--- src/rtl/mem_arbiter_pkg.sv ---
// Shared encodings for mem_arbiter and its rotating-priority picker rr_pick.
package mem_arb_pkg;

    localparam logic [1:0] ST_IDLE  = 2'd0;
    localparam logic [1:0] ST_ISSUE = 2'd1;
    localparam logic [1:0] ST_WAIT  = 2'd2;

    localparam logic OP_RD = 1'b0;
    localparam logic OP_WR = 1'b1;

    localparam int unsigned MAX_CHANNELS = 8;

    // Index width that stays at least one bit for a single-channel build.
    function automatic int unsigned idx_width(input int unsigned n);
        return (n > 1) ? unsigned'($clog2(n)) : 1;
    endfunction

endpackage

--- src/rtl/mem_arbiter_rr_pick.sv ---
// Combinational rotating-priority picker: first set request at or after start_i, with wrap.
module rr_pick
    import mem_arb_pkg::*;
#(
    parameter int unsigned N     = 2,
    parameter int unsigned IDX_W = idx_width(N)
) (
    input  logic [N-1:0]     req_i,
    input  logic [IDX_W-1:0] start_i,
    output logic [IDX_W-1:0] grant_o,
    output logic             any_o
);

    int unsigned idx;

    always_comb begin
        grant_o = '0;
        any_o   = 1'b0;
        idx     = 0;
        for (int unsigned k = 0; k < N; k++) begin
            idx = 32'(start_i) + k;
            if (idx >= N) begin
                idx = idx - N;
            end
            if (!any_o && req_i[IDX_W'(idx)]) begin
                any_o   = 1'b1;
                grant_o = IDX_W'(idx);
            end
        end
    end

endmodule

--- src/rtl/mem_arbiter.sv ---
// N-channel arbiter serialising byte-wide clients onto one sram_ctrl-style port.
// MEM_ARB_ROUND_ROBIN_EN selects round-robin grants; undefined gives fixed lowest-index priority.
module mem_arbiter
    import mem_arb_pkg::*;
#(
    parameter int unsigned CHANNELS = 2,
    parameter int unsigned ADDR_W   = 20,
    parameter int unsigned DATA_W   = 8
) (
    input  logic                         mclk,
    input  logic                         reset,
    input  logic [CHANNELS-1:0]          ch_begin_wr,
    input  logic [CHANNELS-1:0]          ch_begin_rd,
    input  logic [CHANNELS*ADDR_W-1:0]   ch_addr,
    input  logic [CHANNELS*DATA_W-1:0]   ch_data_wr,
    output logic [CHANNELS-1:0]          ch_finish,
    output logic [DATA_W-1:0]            ch_data_rd,
    output logic [CHANNELS-1:0]          ch_overrun,
    output logic                         mem_begin_wr,
    output logic                         mem_begin_rd,
    output logic [ADDR_W-1:0]            mem_addr,
    output logic [DATA_W-1:0]            mem_data_wr,
    input  logic                         mem_finish,
    input  logic [DATA_W-1:0]            mem_data_rd,
    output logic                         busy
);

    localparam int unsigned IDX_W = idx_width(CHANNELS);

    logic [1:0]          state_q, state_d;
    logic [IDX_W-1:0]    g_q, g_d;
    logic [CHANNELS-1:0] pend_valid_q, pend_valid_d;
    logic [CHANNELS-1:0] pend_op_q, pend_op_d;
    logic [ADDR_W-1:0]   pend_addr_q [CHANNELS];
    logic [ADDR_W-1:0]   pend_addr_d [CHANNELS];
    logic [DATA_W-1:0]   pend_data_q [CHANNELS];
    logic [DATA_W-1:0]   pend_data_d [CHANNELS];
    logic [ADDR_W-1:0]   addr_q, addr_d;
    logic [DATA_W-1:0]   wdata_q, wdata_d;
    logic [DATA_W-1:0]   rdata_q, rdata_d;
    logic                beg_wr_q, beg_wr_d;
    logic                beg_rd_q, beg_rd_d;
    logic [CHANNELS-1:0] fin_q, fin_d;
    logic [CHANNELS-1:0] ovr_q, ovr_d;
    logic [CHANNELS-1:0] beg, clr, free;
    logic                complete;
    logic [IDX_W-1:0]    pick_idx;
    logic                pick_any;
    logic [IDX_W-1:0]    start;

    assign complete = (state_q == ST_WAIT) && mem_finish;

`ifdef MEM_ARB_ROUND_ROBIN_EN
    logic [IDX_W-1:0] rr_ptr_q, rr_ptr_d;

    always_comb begin
        rr_ptr_d = rr_ptr_q;
        if (complete) begin
            rr_ptr_d = (g_q == IDX_W'(CHANNELS - 1)) ? '0 : g_q + 1'b1;
        end
    end

    always_ff @(posedge mclk or posedge reset) begin
        if (reset) begin
            rr_ptr_q <= '0;
        end else begin
            rr_ptr_q <= rr_ptr_d;
        end
    end

    assign start = rr_ptr_q;
`else
    assign start = '0;
`endif

    rr_pick #(
        .N     (CHANNELS),
        .IDX_W (IDX_W)
    ) u_pick (
        .req_i   (pend_valid_q),
        .start_i (start),
        .grant_o (pick_idx),
        .any_o   (pick_any)
    );

    // A channel completing at this edge counts as free, so a same-edge begin reloads it.
    always_comb begin
        pend_valid_d = pend_valid_q;
        pend_op_d    = pend_op_q;
        pend_addr_d  = pend_addr_q;
        pend_data_d  = pend_data_q;
        ovr_d        = '0;
        beg          = '0;
        clr          = '0;
        free         = '0;
        for (int unsigned i = 0; i < CHANNELS; i++) begin
            beg[i]  = ch_begin_wr[i] | ch_begin_rd[i];
            clr[i]  = complete && (g_q == IDX_W'(i));
            free[i] = !pend_valid_q[i] || clr[i];
            if (clr[i]) begin
                pend_valid_d[i] = 1'b0;
            end
            ovr_d[i] = (beg[i] && !free[i]) || (ch_begin_wr[i] && ch_begin_rd[i]);
            if (beg[i] && free[i]) begin
                pend_valid_d[i] = 1'b1;
                pend_op_d[i]    = ch_begin_wr[i] ? OP_WR : OP_RD;
                pend_addr_d[i]  = ch_addr[i*ADDR_W +: ADDR_W];
                pend_data_d[i]  = ch_data_wr[i*DATA_W +: DATA_W];
            end
        end
    end

    always_comb begin
        state_d  = state_q;
        g_d      = g_q;
        addr_d   = addr_q;
        wdata_d  = wdata_q;
        rdata_d  = rdata_q;
        beg_wr_d = 1'b0;
        beg_rd_d = 1'b0;
        fin_d    = '0;
        case (state_q)
            ST_IDLE: begin
                if (pick_any) begin
                    g_d      = pick_idx;
                    addr_d   = pend_addr_q[pick_idx];
                    wdata_d  = pend_data_q[pick_idx];
                    beg_wr_d = (pend_op_q[pick_idx] == OP_WR);
                    beg_rd_d = (pend_op_q[pick_idx] == OP_RD);
                    state_d  = ST_ISSUE;
                end
            end
            ST_ISSUE: begin
                state_d = ST_WAIT;
            end
            ST_WAIT: begin
                if (mem_finish) begin
                    rdata_d    = mem_data_rd;
                    fin_d[g_q] = 1'b1;
                    state_d    = ST_IDLE;
                end
            end
            default: begin
                state_d = ST_IDLE;
            end
        endcase
    end

    always_ff @(posedge mclk or posedge reset) begin
        if (reset) begin
            state_q      <= ST_IDLE;
            g_q          <= '0;
            pend_valid_q <= '0;
            pend_op_q    <= '0;
            for (int unsigned i = 0; i < CHANNELS; i++) begin
                pend_addr_q[i] <= '0;
                pend_data_q[i] <= '0;
            end
            addr_q   <= '0;
            wdata_q  <= '0;
            rdata_q  <= '0;
            beg_wr_q <= 1'b0;
            beg_rd_q <= 1'b0;
            fin_q    <= '0;
            ovr_q    <= '0;
        end else begin
            state_q      <= state_d;
            g_q          <= g_d;
            pend_valid_q <= pend_valid_d;
            pend_op_q    <= pend_op_d;
            pend_addr_q  <= pend_addr_d;
            pend_data_q  <= pend_data_d;
            addr_q       <= addr_d;
            wdata_q      <= wdata_d;
            rdata_q      <= rdata_d;
            beg_wr_q     <= beg_wr_d;
            beg_rd_q     <= beg_rd_d;
            fin_q        <= fin_d;
            ovr_q        <= ovr_d;
        end
    end

    assign ch_finish    = fin_q;
    assign ch_data_rd   = rdata_q;
    assign ch_overrun   = ovr_q;
    assign mem_begin_wr = beg_wr_q;
    assign mem_begin_rd = beg_rd_q;
    assign mem_addr     = addr_q;
    assign mem_data_wr  = wdata_q;
    assign busy         = (state_q != ST_IDLE);

endmodule

--- config.mk ---
export PLATFORM = ihp-sg13g2
export DESIGN_NAME = mem_arbiter
export DESIGN_NICKNAME = d
export VERILOG_FILES = /design/src/rtl/mem_arbiter_pkg.sv /design/src/rtl/mem_arbiter_rr_pick.sv /design/src/rtl/mem_arbiter.sv
export SDC_FILE = /design/constraint.sdc
export NUM_CORES = 1
export LEC_CHECK = 0
export CAP_MARGIN = 20
export CORE_ASPECT_RATIO = 0.6
export CORE_MARGIN = 20
export CORE_UTILIZATION = 56
export CTS_CLUSTER_DIAMETER = 50
export DETAILED_ROUTE_END_ITERATION = 10
export DONT_BUFFER_PORTS = 1
export GPL_TIMING_DRIVEN = 1
export PLACE_DENSITY = 0.76
export SLEW_MARGIN = 5
export SYNTH_ARGS = -nofsm -noshare
export SYNTH_HDL_FRONTEND = slang
export SYNTH_SLANG_ARGS = --single-unit
--- constraint.sdc ---
create_clock -name mclk -period 2.75 [get_ports mclk]
set_input_delay 0.4125 -clock mclk [delete_from_list [all_inputs] [get_ports mclk]]
set_output_delay 0.4125 -clock mclk [all_outputs]
set_load 0.005 [all_outputs]
## Yosys cells after proc, flatten, opt, wreduce, memory -nomap -nowiden

Cells that the tools add are included.
W data, S select, Z words.

- Word-level logic and storage cells: 85
- Register bits: 105
- Output and inout port bits: 43
- Bits of input ports: 71

- Equal/unequal tests: 4
- Bitwise gates (word level): 5
- Mux-type cells: 28
- Reductions and logical operators: 27
- Magnitude comparators: 4

Operators with widths:

| kind | count |
|---|---|
| $mux W20 | 3 |
| $mux W8 | 3 |
| $mux W1 | 16 |
| $logic_and A1 B1 Y1 | 11 |
| $mux W2 | 4 |
| $pmux W2 S3 | 1 |
| $reduce_and A2 Y1 | 3 |
| $reduce_bool A2 Y1 | 3 |
| $logic_not A1 Y1 | 5 |
| $logic_or A1 B1 Y1 | 4 |
| $lt A1 B2 Y1 const B | 2 |
| $ne A2 B2 Y1 const B | 2 |
| $eq A2 B1 Y1 const B | 1 |
| $eq A2 B2 Y1 const B | 1 |
| $ge A2 B2 Y1 const B | 1 |
| $logic_not A2 Y1 | 1 |
| $not A1 Y1 | 2 |
| $not A1 Y2 | 1 |
| $or A1 B1 Y1 | 2 |
| $demux W1 S1 | 1 |
| $ge A1 B1 Y1 const B | 1 |

## Longest topological paths before layout

Gate-level depths: netlist (run 1).

- Depth in word-level cells: 9
- Gate-level depth with buffers: 6
- Mapped depth without buffers: 4

## Modules after synthesis

A second synthesis (run 1) with hierarchy kept.

- Cell total of the unflattened synthesis: 345
- Area, all modules: 7,827.3 um^2

Modules (own cells, without submodules):

| module | area an instance (um^2) | times used | seq. area each (um^2) | cells each |
|---|---|---|---|---|
| mem_arbiter | 7,800.1 | 1 | 5,143.8 | 342 |
| rr_pick | 27.2 | 1 | 0.0 | 3 |

## Worst setup path before layout (run 1)

No wires, ideal clock.

- Kind: input to register
- From: in mem_finish
- To: reg pend_addr_q[0] in the netlist's numbering
- Library setup time: 0.118 ns
- Buffers on the path: 2
- Cell stages on the path: 6
- Data arrival time: 1.178 ns
- Data required time: 2.632 ns
- Path slack: 1.454 ns
- Cell sequence: nand3b_1 > o21ai_1 > o21ai_1 > buf_4 > buf_4 > mux2_1

- Longest elaborated chain between the ends: 4

Ends and longest elaborated chain:

| what | line | source |
|---|---|---|
| start, declared | mem_arbiter.sv:23 | `input logic mem_finish,` |
| $logic_and A1 B1 Y1 | mem_arbiter.sv:51 | `assign complete = (state_q == ST_WAIT) && mem_finish;` |
| $logic_and A1 B1 Y1 | mem_arbiter.sv:98 | `clr[i] = complete && (g_q == IDX_W'(i));` |
| $logic_or A1 B1 Y1 | mem_arbiter.sv:99 | `free[i] = !pend_valid_q[i] \|\| clr[i];` |
| $logic_and A1 B1 Y1 | mem_arbiter.sv:104 | `if (beg[i] && free[i]) begin` |
| end signal, assigned | mem_arbiter.sv:171 | `pend_addr_q <= pend_addr_d;` |
| end, declared | mem_arbiter.sv:34 | `logic [ADDR_W-1:0] pend_addr_q [CHANNELS];` |

Every way passes these cells.
A chain may end at the register's enable or synchronous reset.

## Final worst setup path (run 1)

- From: reg state_q[1]
- To: reg pend_addr_q[30] in the netlist's numbering

- Longest elaborated chain between the ends: 5

Ends and longest elaborated chain:

| what | line | source |
|---|---|---|
| start, declared | mem_arbiter.sv:30 | `logic [1:0] state_q, state_d;` |
| start signal, assigned | mem_arbiter.sv:167 | `state_q <= state_d;` |
| $eq A2 B2 Y1 | mem_arbiter.sv:51 |  |
| $logic_and A1 B1 Y1 | mem_arbiter.sv:51 |  |
| $logic_and A1 B1 Y1 | mem_arbiter.sv:98 |  |
| $logic_or A1 B1 Y1 | mem_arbiter.sv:99 |  |
| $logic_and A1 B1 Y1 | mem_arbiter.sv:104 |  |

Every way passes these cells.

==> flow_summary.yaml, run 1 <==
detailed_routing:
  drcViolationCount: 0
  vias: 2508
  vias_per_cell: 6.45
  ant_nets: 0
  first_pass_iters: 4
  drt-initial-drc-count: 112
  routedWlPerCell_um: 35.0
  wirelength_um: 13600
worst_setup_path:
  crit_path_max_incr_delay_ps: 390
  startpoint: "state_q[1]$_DFFE_PP0P_"
  path_cells: "nand3b_1 > o21ai_1 > o21ai_1 > buf_1 > mux2_1"
  crit_fanout: 8
  setup.worst_path.class: "reg -> reg"
  reg2reg_depth: 5
  cp_num_buf_inv: 1
  reg2reg_from: "state_q[1]$_DFFE_PP0P_"
  arrival_ps: 2060
  critPathSlowestCell: "o21ai_1"
  start_kind: "register"
  cp.required_ps: 2920
  cp_common_cell: "o21ai_1"
  critical-path-top-delay-family: "compound AO/OA/AOI/OAI gates"
  end_kind: "register"
  cp_num_cells: 5
timing:
  finalCritPeriodShare_pct: 68.6
  drv_fanout: 1
  setup_slack_ps: 864
  relSlewSlack_pct: 78.6
  finClkSkew_ps: 4.39
  clock.fmax_ghz: 0.530
  tns_ps: 0
  slew_viol_final: 0
  setup_viol: 0
  worst_slew_pin_slew_ps: 536
  hold_viol_final: 0
  rsz0062_at_grt: "no"
  period_needed_ps: 1890
floorplanning:
  taps: 0
  die_h_um: 131
  start_util_pct: 59.0
  num_io_pins: 114
  num_rows: 23
  die-area_um2: 25300
  die_w_um: 192
  core_um2: 13200
placed_design:
  io_buffer_count: 0
  placedCellCount: 365
  gp_congestion: 0.530
  pre_cts_slack_ps: 662
  dp_hpwl_um: 10900
  placed_cell_area_um2: 7930
finish:
  nets: 455
  final_cell_mix: "dfrbpq_1 (105), mux2_1 (64), a21oi_1 (58)"
  diodes: 0
  seqCellArea_um2: 5140
  fill_cells: 584
  final_common_cell: "dfrbpq_1"
  final_cells: 389
  final_design_area_no_fill_um2: 8710
  multi_input_area_um2: 2410
  syn_to_final_growth_pct: 11.6
  drive_gt1_share_pct: 5.14
global_routing:
  overflow: 0
  antenna_found_initial: 0
  grt.total_usage_pct: 7.41
  grt_pass1_wl_um: 20700
  grt_max_degree: 17
  grt_pass1_vias: 2818
logic_synthesis:
  synth_compound_area_share_pct: 8.14
  syn_nets: 414
  synth_comb_area_leader: "multiplexers"
  syn_area_um2: 7800
  synthMuxAreaShare_pct: 14.9
  yosys_warnings: 1
  post-synth-top-area-fraction_pct: 65.9
  synth-seq-cells: 105
  syn_avg_cell_area_um2: 22.8
  synth.area.top_cells: "dfrbpq_1 (66%), mux2_1 (15%), a21oi_1 (6.7%), nor2b_1 (3.5%), nor2_1 (3.0%)"
  syn_inst: 343
  synth_cell_types: 17
  synth-xor-area-share_pct: 0
  synth_simple_gate_area_share_pct: 7.93
  yosys.area.top_type: "dfrbpq_1"
  yosysSeqAreaShare_pct: 65.9
clock_network:
  holdBufCountCts: 0
  htreeDepth: 4
  cts_tree: "built"
  cts_setup_buffers: 0
  numClockSinks: 105
  clk_pin_slew_ps: 30
  cts_resized: 0
  cts_made_buffers: 17
  cts.path.max_buffers: 2
  root_buffer: "buf_8"
  clk_latency_ps: 290
power:
  p_per_area_nw_per_um2: 639
  swShare_pct: 19.8
  vdd_drop_max_v: 0.00455
  p_clk_share_pct: 23.3
  power.share.sequential_pct: 60.3
  power_switching_mw: 1.10
  p_int_mw: 4.47
  comb_power_share_pct: 16.4
  leakagePower_nw: 353
hold_path:
  hold_class: "in -> reg"
  hp-start: "mem_finish"
  whs_path_depth: 1
run_status:
  violations: "max-fanout violations"
  status: "complete, but fails checks"
job:
  max_cap_violations: 0
## registers in the layout (all words and copies together), names as in the netlist
name	count
mem_addr	20
mem_begin_rd	1
ch_data_rd	8
g_q	1
pend_addr_q	40
pend_data_q	16
state_q	2
ch_finish	2
mem_begin_wr	1
mem_data_wr	8
ch_overrun	2
pend_op_q	2
pend_valid_q	2
## power groups by stage
stage                     clock network, mW  registers (mW)  logic (mW)
after floorplan                           0            3.27       0.764
after global placement                    0            3.39       0.867
after detailed placement                  0            3.40       0.905
after CTS                              1.32            3.38       0.921
after global routing                   1.37            3.42        1.03
final                                  1.30            3.36       0.912
## cell usage after synthesis
master    instances
nand3_1           2
buf_4             6
nand3b_1          1
nor2b_1          30
o21ai_1           8
mux2_1           64
nand2b_1          2
and2_1            3
a21oi_1          58
buf_1            15
a21o_1            2
a22oi_1           1
nor3_1            1
dfrbpq_1        105
nand2_1           4
inv_1             9
nor2_1           32
## through the flow
| stage | total power, mW | util, % | hold WS (ps) |
|---|---|---|---|
| 3_3_place_gp | 4.26 | 59.9 | 270 |
| 5_1_grt | 5.82 | 65.9 | 182 |
| 3_5_place_dp | 4.31 | 59.9 | 260 |
| 4_1_cts | 5.62 | 65.9 | 180 |
| 6_report | 5.57 | 65.9 | 200 |
| 2_1_floorplan | 4.03 | - | 248 |
## final timing paths
path                                                to  slack [ps]
min in group asynchronous  pend_data_q[10]$_DFFE_PP0P_         520
hold reg to reg                 ch_finish[0]$_DFF_PP0_         270
hold / removal                  state_q[1]$_DFFE_PP0P_         200
setup / recovery           pend_addr_q[30]$_DFFE_PP0P_         860
setup reg to reg           pend_addr_q[30]$_DFFE_PP0P_         860
max in group asynchronous   pend_addr_q[0]$_DFFE_PP0P_        1650
## final cells by class
type	instances	share of cell area, %
Clock inverter	7	0.437
Clock buffer	17	8.60
Multi-Input combinational cell	208	27.7
Sequential cell	105	59.0
Inverter	9	0.562
Timing Repair Buffer	43	3.64
## routing by layer
metal / up-vias / GRT usage, % / wire length (um) / share of wire, %
Metal1: 1340 / - / - / -
Metal2: 1160 / 16.9 / 6910 / 51
Metal3: 8 / 13.1 / 6650 / 49
Metal4: 0 / 0 / 41 / 0.30
Metal5: - / 0 / 0 / 0
## worst reg2reg max path: stages (launching register included)
cell,delay [ps]
dfrbpq_1,210
nand3b_1,340
o21ai_1,390
o21ai_1,390
buf_1,270
mux2_1,180
## kinds of logic after synthesis
family          after synthesis
flops                       105
mux                          64
buf+inv                      30
compound gates               69
simple gates                 75
Note: power is estimated with default switching activity, not from simulation.
==> inputs of run 2 (changes only) <==
Settings changed: CORE_UTILIZATION 56 to 55, PLACE_DENSITY 0.76 to 0.78.
Clock period 2.75 ns to 1.6 ns, I/O delays scaled along.
==> run 2 against run 1 <==
  * The flow still finishes with violations (max-fanout violations)
  * Clock skew increased by 2.5 ps
  * Power increased by 73%
  * Non-clock buffer count increased by 13
  * Via count increased by 3.1%
  * Combinational power increased by 77%
  * Clock-buffer cell count unchanged
  * Clock power increased by 73%
  * Global-route usage decreased by 0.097 points
  * Worst setup slack got worse by 600 ps
  * Sequential cell count unchanged
  * Highest routed layer unchanged
==> flow_summary.yaml, run 2 (synthesis results as in run 1) <==
detailed_routing:
  wl_metal4_um: 79
  dr_wl_metal3_um: 6870
  routedWlPerCell_um: 33.9
  vias_per_cell: 6.43
  first_pass_iters: 4
  wl_metal2_um: 6680
  ant_nets: 0
  wirelength_um: 13600
  vias: 2586
  drt-initial-drc-count: 85
  top_layer_used: "Metal4"
  drcViolationCount: 0
timing:
  drv_fanout: 1
  finClkSkew_ps: 6.87
  tns_ps: 0
  slew_viol_final: 0
  hold_ws_ps: 35.8
  relSlewSlack_pct: 90.5
  rsz0062_at_grt: "no"
  period_needed_ps: 1330
  hold_viol_final: 0
  setup_viol: 0
  worst_slew_pin_slew_ps: 239
  finalCritPeriodShare_pct: 83.3
  clock.fmax_ghz: 0.750
clock_network:
  clk_pin_slew_ps: 30
  cts.path.max_buffers: 2
  holdBufCountCts: 0
  cts_resized: 0
  cts_made_buffers: 17
  root_buffer: "buf_8"
  numClockSinks: 105
  cts_tree: "built"
  htreeDepth: 4
  clk_latency_ps: 300
  cts_setup_buffers: 0
finish:
  drive_gt1_share_pct: 5.72
  multi_input_area_um2: 2410
  largest_register_ffs: 40
  diodes: 0
  fill_cells: 570
  largest-register: "pend_addr_q"
  final_common_cell: "dfrbpq_1"
  syn_to_final_growth_pct: 13.1
  nets: 468
  seqCellArea_um2: 5140
  final_cell_mix: "dfrbpq_1 (105), mux2_1 (64), a21oi_1 (58)"
placed_design:
  dp_hpwl_um: 10900
  gp_congestion: 0.521
  io_buffer_count: 0
power:
  leakagePower_nw: 357
  swShare_pct: 20.1
  power_switching_mw: 1.93
  vdd_drop_max_v: 0.00503
  power.share.sequential_pct: 59.9
  p_int_mw: 7.70
  comb_power_share_pct: 16.7
  p_total_mw: 9.63
  p_clk_share_pct: 23.3
  p_per_area_nw_per_um2: 1090
worst_setup_path:
  reg2reg_from: "state_q[0]$_DFFE_PP0P_"
  setup.worst_path.class: "reg -> reg"
  cp_common_cell: "o21ai_1"
  crit_fanout: 8
  arrival_ps: 1510
  r2r-end: "pend_data_q[2]$_DFFE_PP0P_"
  cp.required_ps: 1780
  start_kind: "register"
  ff2ff_setup_slack_ps: 270
  end_kind: "register"
  crit_path_max_incr_delay_ps: 230
  path_cells: "nand3b_1 > o21ai_1 > o21ai_1 > buf_2 > buf_1 > mux2_1"
  critPathSlowestCell: "nand3b_1"
  reg2reg_depth: 6
floorplanning:
  die-area_um2: 25600
  core_um2: 13400
  start_util_pct: 58.4
  die_h_um: 132
  die_w_um: 194
  taps: 0
  num_io_pins: 114
  num_rows: 23
run_status:
  violations: "max-fanout violations"
  status: "complete, but fails checks"
global_routing:
  grt.total_usage_pct: 7.31
  grt_pass1_vias: 2901
  grt_max_degree: 17
  grt_pass1_wl_um: 20400
  overflow: 0
  antenna_found_initial: 0
hold_path:
  hold_class: "in -> reg"
  whs_path_depth: 1
  hp-start: "mem_finish"
  whs_endpoint: "state_q[1]$_DFFE_PP0P_"
job:
  max_cap_violations: 0
[run 2: cell types whose count changed in the layout (fill, tap and decap cells not counted)]
cell,previous run,this run
inv_2,0,1
inv_1,16,15
buf_4,0,2
buf_1,40,51
[run 2: worst max-delay path, delay by kind of cell, from the launching register on]
kind | cells | cell delay (ps)
DFF | 1 | 190
AOI/OAI and AO/OA | 2 | 280
muxes | 1 | 170
and+or+nand+nor | 1 | 230
buffers and inverters | 2 | 360
[run 2: routing by layer]
metal	up-vias	track usage, %
Metal3	19	13.4
Metal2	1204	16.1
Metal1	1363	-
Metal4	0	0
Metal5	-	0
[run 2: through the flow]
stage	setup WS, ps	cells	area, um2	utilization (%)
after floorplan	233	343	7810	-
after global placement	280	378	8040	60.2
after detailed placement	242	378	8040	60.2
after CTS	253	402	8820	66.1
after global routing	135	402	8820	66.1
final	267	402	8820	66.1
[run 2: layout make-up]
cell class | instances | share of cell area (%)
sequential | 105 | 58.3
clock buffer | 17 | 8.49
multi-input combinational | 208 | 27.4
clock inverter | 7 | 0.432
timing repair buffer | 56 | 4.83
inverter | 9 | 0.576
[run 2: power groups by stage]
stage	clock, mW	combinational (mW)	sequential (mW)
after detailed placement	0	1.60	5.83
after global placement	0	1.53	5.81
after CTS	2.28	1.62	5.81
final	2.25	1.61	5.77
after floorplan	0	1.31	5.61
after global routing	2.36	1.81	5.89
[run 2: worst max-delay path by stage]
stage                                       from                         end  slack, ps  cells after the start
final                     state_q[0]$_DFFE_PP0P_  pend_data_q[2]$_DFFE_PP0P_        270                      6
after global placement                mem_finish  pend_data_q[2]$_DFFE_PP0P_        280                      6
after global routing      state_q[1]$_DFFE_PP0P_  pend_data_q[1]$_DFFE_PP0P_        130                      6
after floorplan                            reset   ch_data_rd[0]$_DFFE_PP0P_        230                      1
after CTS                 state_q[1]$_DFFE_PP0P_  pend_addr_q[5]$_DFFE_PP0P_        250                      6
after detailed placement              mem_finish  pend_addr_q[4]$_DFFE_PP0P_        240                      6
==> inputs of run 3 (changes only) <==
Settings changed: ABC_AREA set to 1, CORE_UTILIZATION 55 to 56, PLACE_DENSITY 0.78 to 0.75.
Clock period 1.6 ns to 1.3 ns, I/O delays scaled along.
==> run 3 against run 2 <==
  * The run still ends with max-fanout violations unresolved
  * Critical path depth increased by 2
  * Synthesized cell count rose by 44%
  * Die area rose by 4.1%
  * Global-route usage rose by 1.6 points
  * Fmax grew 12%
  * Combinational power is 25% higher
  * Sequential power rose by 23%
  * First-iteration DRC count grew 87%
  * Clock power increased by 24%
  * Largest power group unchanged
  * Worst setup slack worse by 160 ps
==> flow_summary.yaml, run 3 <==
logic_synthesis:
  synth_most_common_cell: "nand2_1"
  yosys.area.top_type: "dfrbpq_1"
  synth-seq-cells: 105
  syn_nets: 566
  yosys_warnings: 1
  yosys_most_used_dff: "dfrbpq_1"
  synth_commonest_cells: "nand2_1 (156), dfrbpq_1 (105), nor2_1 (59)"
  yosysSeqAreaShare_pct: 61.4
  syn_inst: 495
  syn_area_um2: 8380
  synth.area.top_cells: "dfrbpq_1 (61%), nand2_1 (14%), nand3_1 (6.1%), nor2_1 (5.1%), a21oi_1 (3.1%)"
  synth_cell_types: 19
  post-synth-top-area-fraction_pct: 61.4
  syn_avg_cell_area_um2: 16.9
power:
  p_per_area_nw_per_um2: 1200
  leakagePower_nw: 347
  vdd_drop_max_v: 0.0233
  p_total_mw: 11.9
finish:
  diodes: 0
  largest-register: "pend_addr_q"
  syn_to_final_growth_pct: 18.5
  drive_gt1_share_pct: 5.78
  nets: 654
  final_common_cell: "nand2_1"
  fill_cells: 642
  final_cell_mix: "nand2_1 (155), dfrbpq_1 (105), nor2_1 (59)"
  largest_register_ffs: 40
worst_setup_path:
  setup.worst_path.class: "reg -> reg"
  crit_path_max_incr_delay_ps: 210
  arrival_ps: 1370
  crit_fanout: 8
  start_kind: "register"
  reg2reg_from: "state_q[1]$_DFFE_PP0P_"
  critPathSlowestCell: "dfrbpq_1"
  end_kind: "register"
  cp_common_cell: "nand2_1"
  critical-path-top-delay-family: "simple AND/OR/NAND/NOR gates"
  r2r-end: "pend_addr_q[34]$_DFFE_PP0P_"
  reg2reg_depth: 8
  cp_num_cells: 8
  ff2ff_setup_slack_ps: 110
  path_cells: "nand2_1 > nor2b_2 > nand2_2 > nand2_2 > nand2_1 > buf_1 > nand2_1 > nand2_1"
  cp_num_buf_inv: 1
  cp.required_ps: 1470
floorplanning:
  taps: 0
  num_rows: 24
  die-area_um2: 26700
  core_um2: 14300
  die_h_um: 135
  num_io_pins: 114
  start_util_pct: 58.7
  die_w_um: 198
timing:
  setup_viol: 0
  relSlewSlack_pct: 90.5
  rsz0062_at_grt: "no"
  hold_viol_final: 0
  drv_fanout: 1
  finalCritPeriodShare_pct: 91.9
  slew_viol_final: 0
  period_needed_ps: 1190
  worst_slew_pin_slew_ps: 238
  tns_ps: 0
  clock.fmax_ghz: 0.837
  finClkSkew_ps: 2.50
clock_network:
  cts.path.max_buffers: 2
  htreeDepth: 4
  clk_pin_slew_ps: 30
  cts_setup_buffers: 0
  clk_latency_ps: 300
  numClockSinks: 105
  cts_made_buffers: 17
  cts_tree: "built"
  root_buffer: "buf_8"
detailed_routing:
  top_layer_used: "Metal4"
  drcViolationCount: 0
  ant_nets: 0
  dr_wl_metal3_um: 8780
  wirelength_um: 17400
  drt-initial-drc-count: 159
  routedWlPerCell_um: 29.6
  wl_metal2_um: 8280
  wl_metal4_um: 333
  vias_per_cell: 5.98
  vias: 3517
  first_pass_iters: 4
global_routing:
  grt_pass1_wl_um: 26300
  antenna_found_initial: 0
  grt.total_usage_pct: 8.87
  overflow: 0
  grt_max_degree: 17
  grt_pass1_vias: 3773
placed_design:
  dp_hpwl_um: 13300
  io_buffer_count: 0
  gp_congestion: 0.537
run_status:
  violations: "max-fanout violations"
  status: "complete, but fails checks"
job:
  max_cap_violations: 0
hold_path:
  hold_class: "in -> reg"
  hp-start: "ch_data_wr[11]"
  whs_endpoint: "pend_data_q[3]$_DFFE_PP0P_"
  whs_path_depth: 2
==> run 3: how the worst max path moves through the flow <==
stage                                        endpoint                    from  slack (ps)
after CTS                  pend_data_q[2]$_DFFE_PP0P_  state_q[1]$_DFFE_PP0P_          60
after global routing      pend_addr_q[34]$_DFFE_PP0P_  state_q[1]$_DFFE_PP0P_           2
final                     pend_addr_q[34]$_DFFE_PP0P_  state_q[1]$_DFFE_PP0P_         110
after global placement    pend_addr_q[33]$_DFFE_PP0P_              mem_finish         130
after floorplan            pend_addr_q[0]$_DFFE_PP0P_              mem_finish         360
after detailed placement  pend_addr_q[33]$_DFFE_PP0P_  state_q[1]$_DFFE_PP0P_         100
==> run 3: power by group <==
| group | internal (mW) | switching, mW |
|---|---|---|
| Clock | 1.86 | 0.928 |
| Sequential | 6.44 | 0.660 |
| Combinational | 0.900 | 1.12 |
| Total | 9.20 | 2.70 |
==> run 3: layer usage <==
metal,track usage [%],vias to the layer above
Metal5,0,-
Metal3,15.9,42
Metal2,20.0,1630
Metal1,-,1845
Metal4,0,0
==> run 3: repair_timing <==
item / CTS / global route
resized for setup: 0 / 2
endpoints found under the hold margin: 31 / 1
hold buffers: 33 / 1
setup endpoints to repair: 0 / 6
==> run 3: cell type report <==
type / count / area [um2] / share of cell area, %
Timing Repair Buffer: 100 / 1060 / 10.7
Inverter: 11 / 67.1 / 0.676
Clock buffer: 17 / 749 / 7.55
Clock inverter: 7 / 38.1 / 0.384
Multi-Input combinational cell: 348 / 2870 / 28.9
Sequential cell: 105 / 5140 / 51.8
==> run 3: cells by family (layout without fill, tap and decap cells) <==
kind of cell           after synthesis  after routing  share of synthesized area [%]
AOI/OAI and AO/OA                   33             33                           3.64
buffers and inverters               42            135                           4.42
DFF                                105            105                           61.4
muxes                                9              9                           1.95
and+or+nand+nor                    306            306                           28.6
==> run 3: metrics by stage <==
stage / util [%] / area (um2) / worst slack, ps / instances / hold WS [ps]
floorplan: - / 8380 / 360 / 495 / 259
global placement: 60.1 / 8580 / 135 / 530 / 270
detailed placement: 60.1 / 8580 / 96.5 / 530 / 277
CTS: 69.4 / 9910 / 55.3 / 587 / 0.141
global route: 69.5 / 9930 / 2.21 / 588 / 3.68
finish: 69.5 / 9930 / 105 / 588 / 9.52
==> run 3: worst register-to-register path: stages, from the launching register on <==
cell and delay (ps):
dfrbpq_1 210, nand2_1 90, nor2b_2 110, nand2_2 80, nand2_2 100, nand2_1 180, buf_1 170, nand2_1 80
nand2_1 60
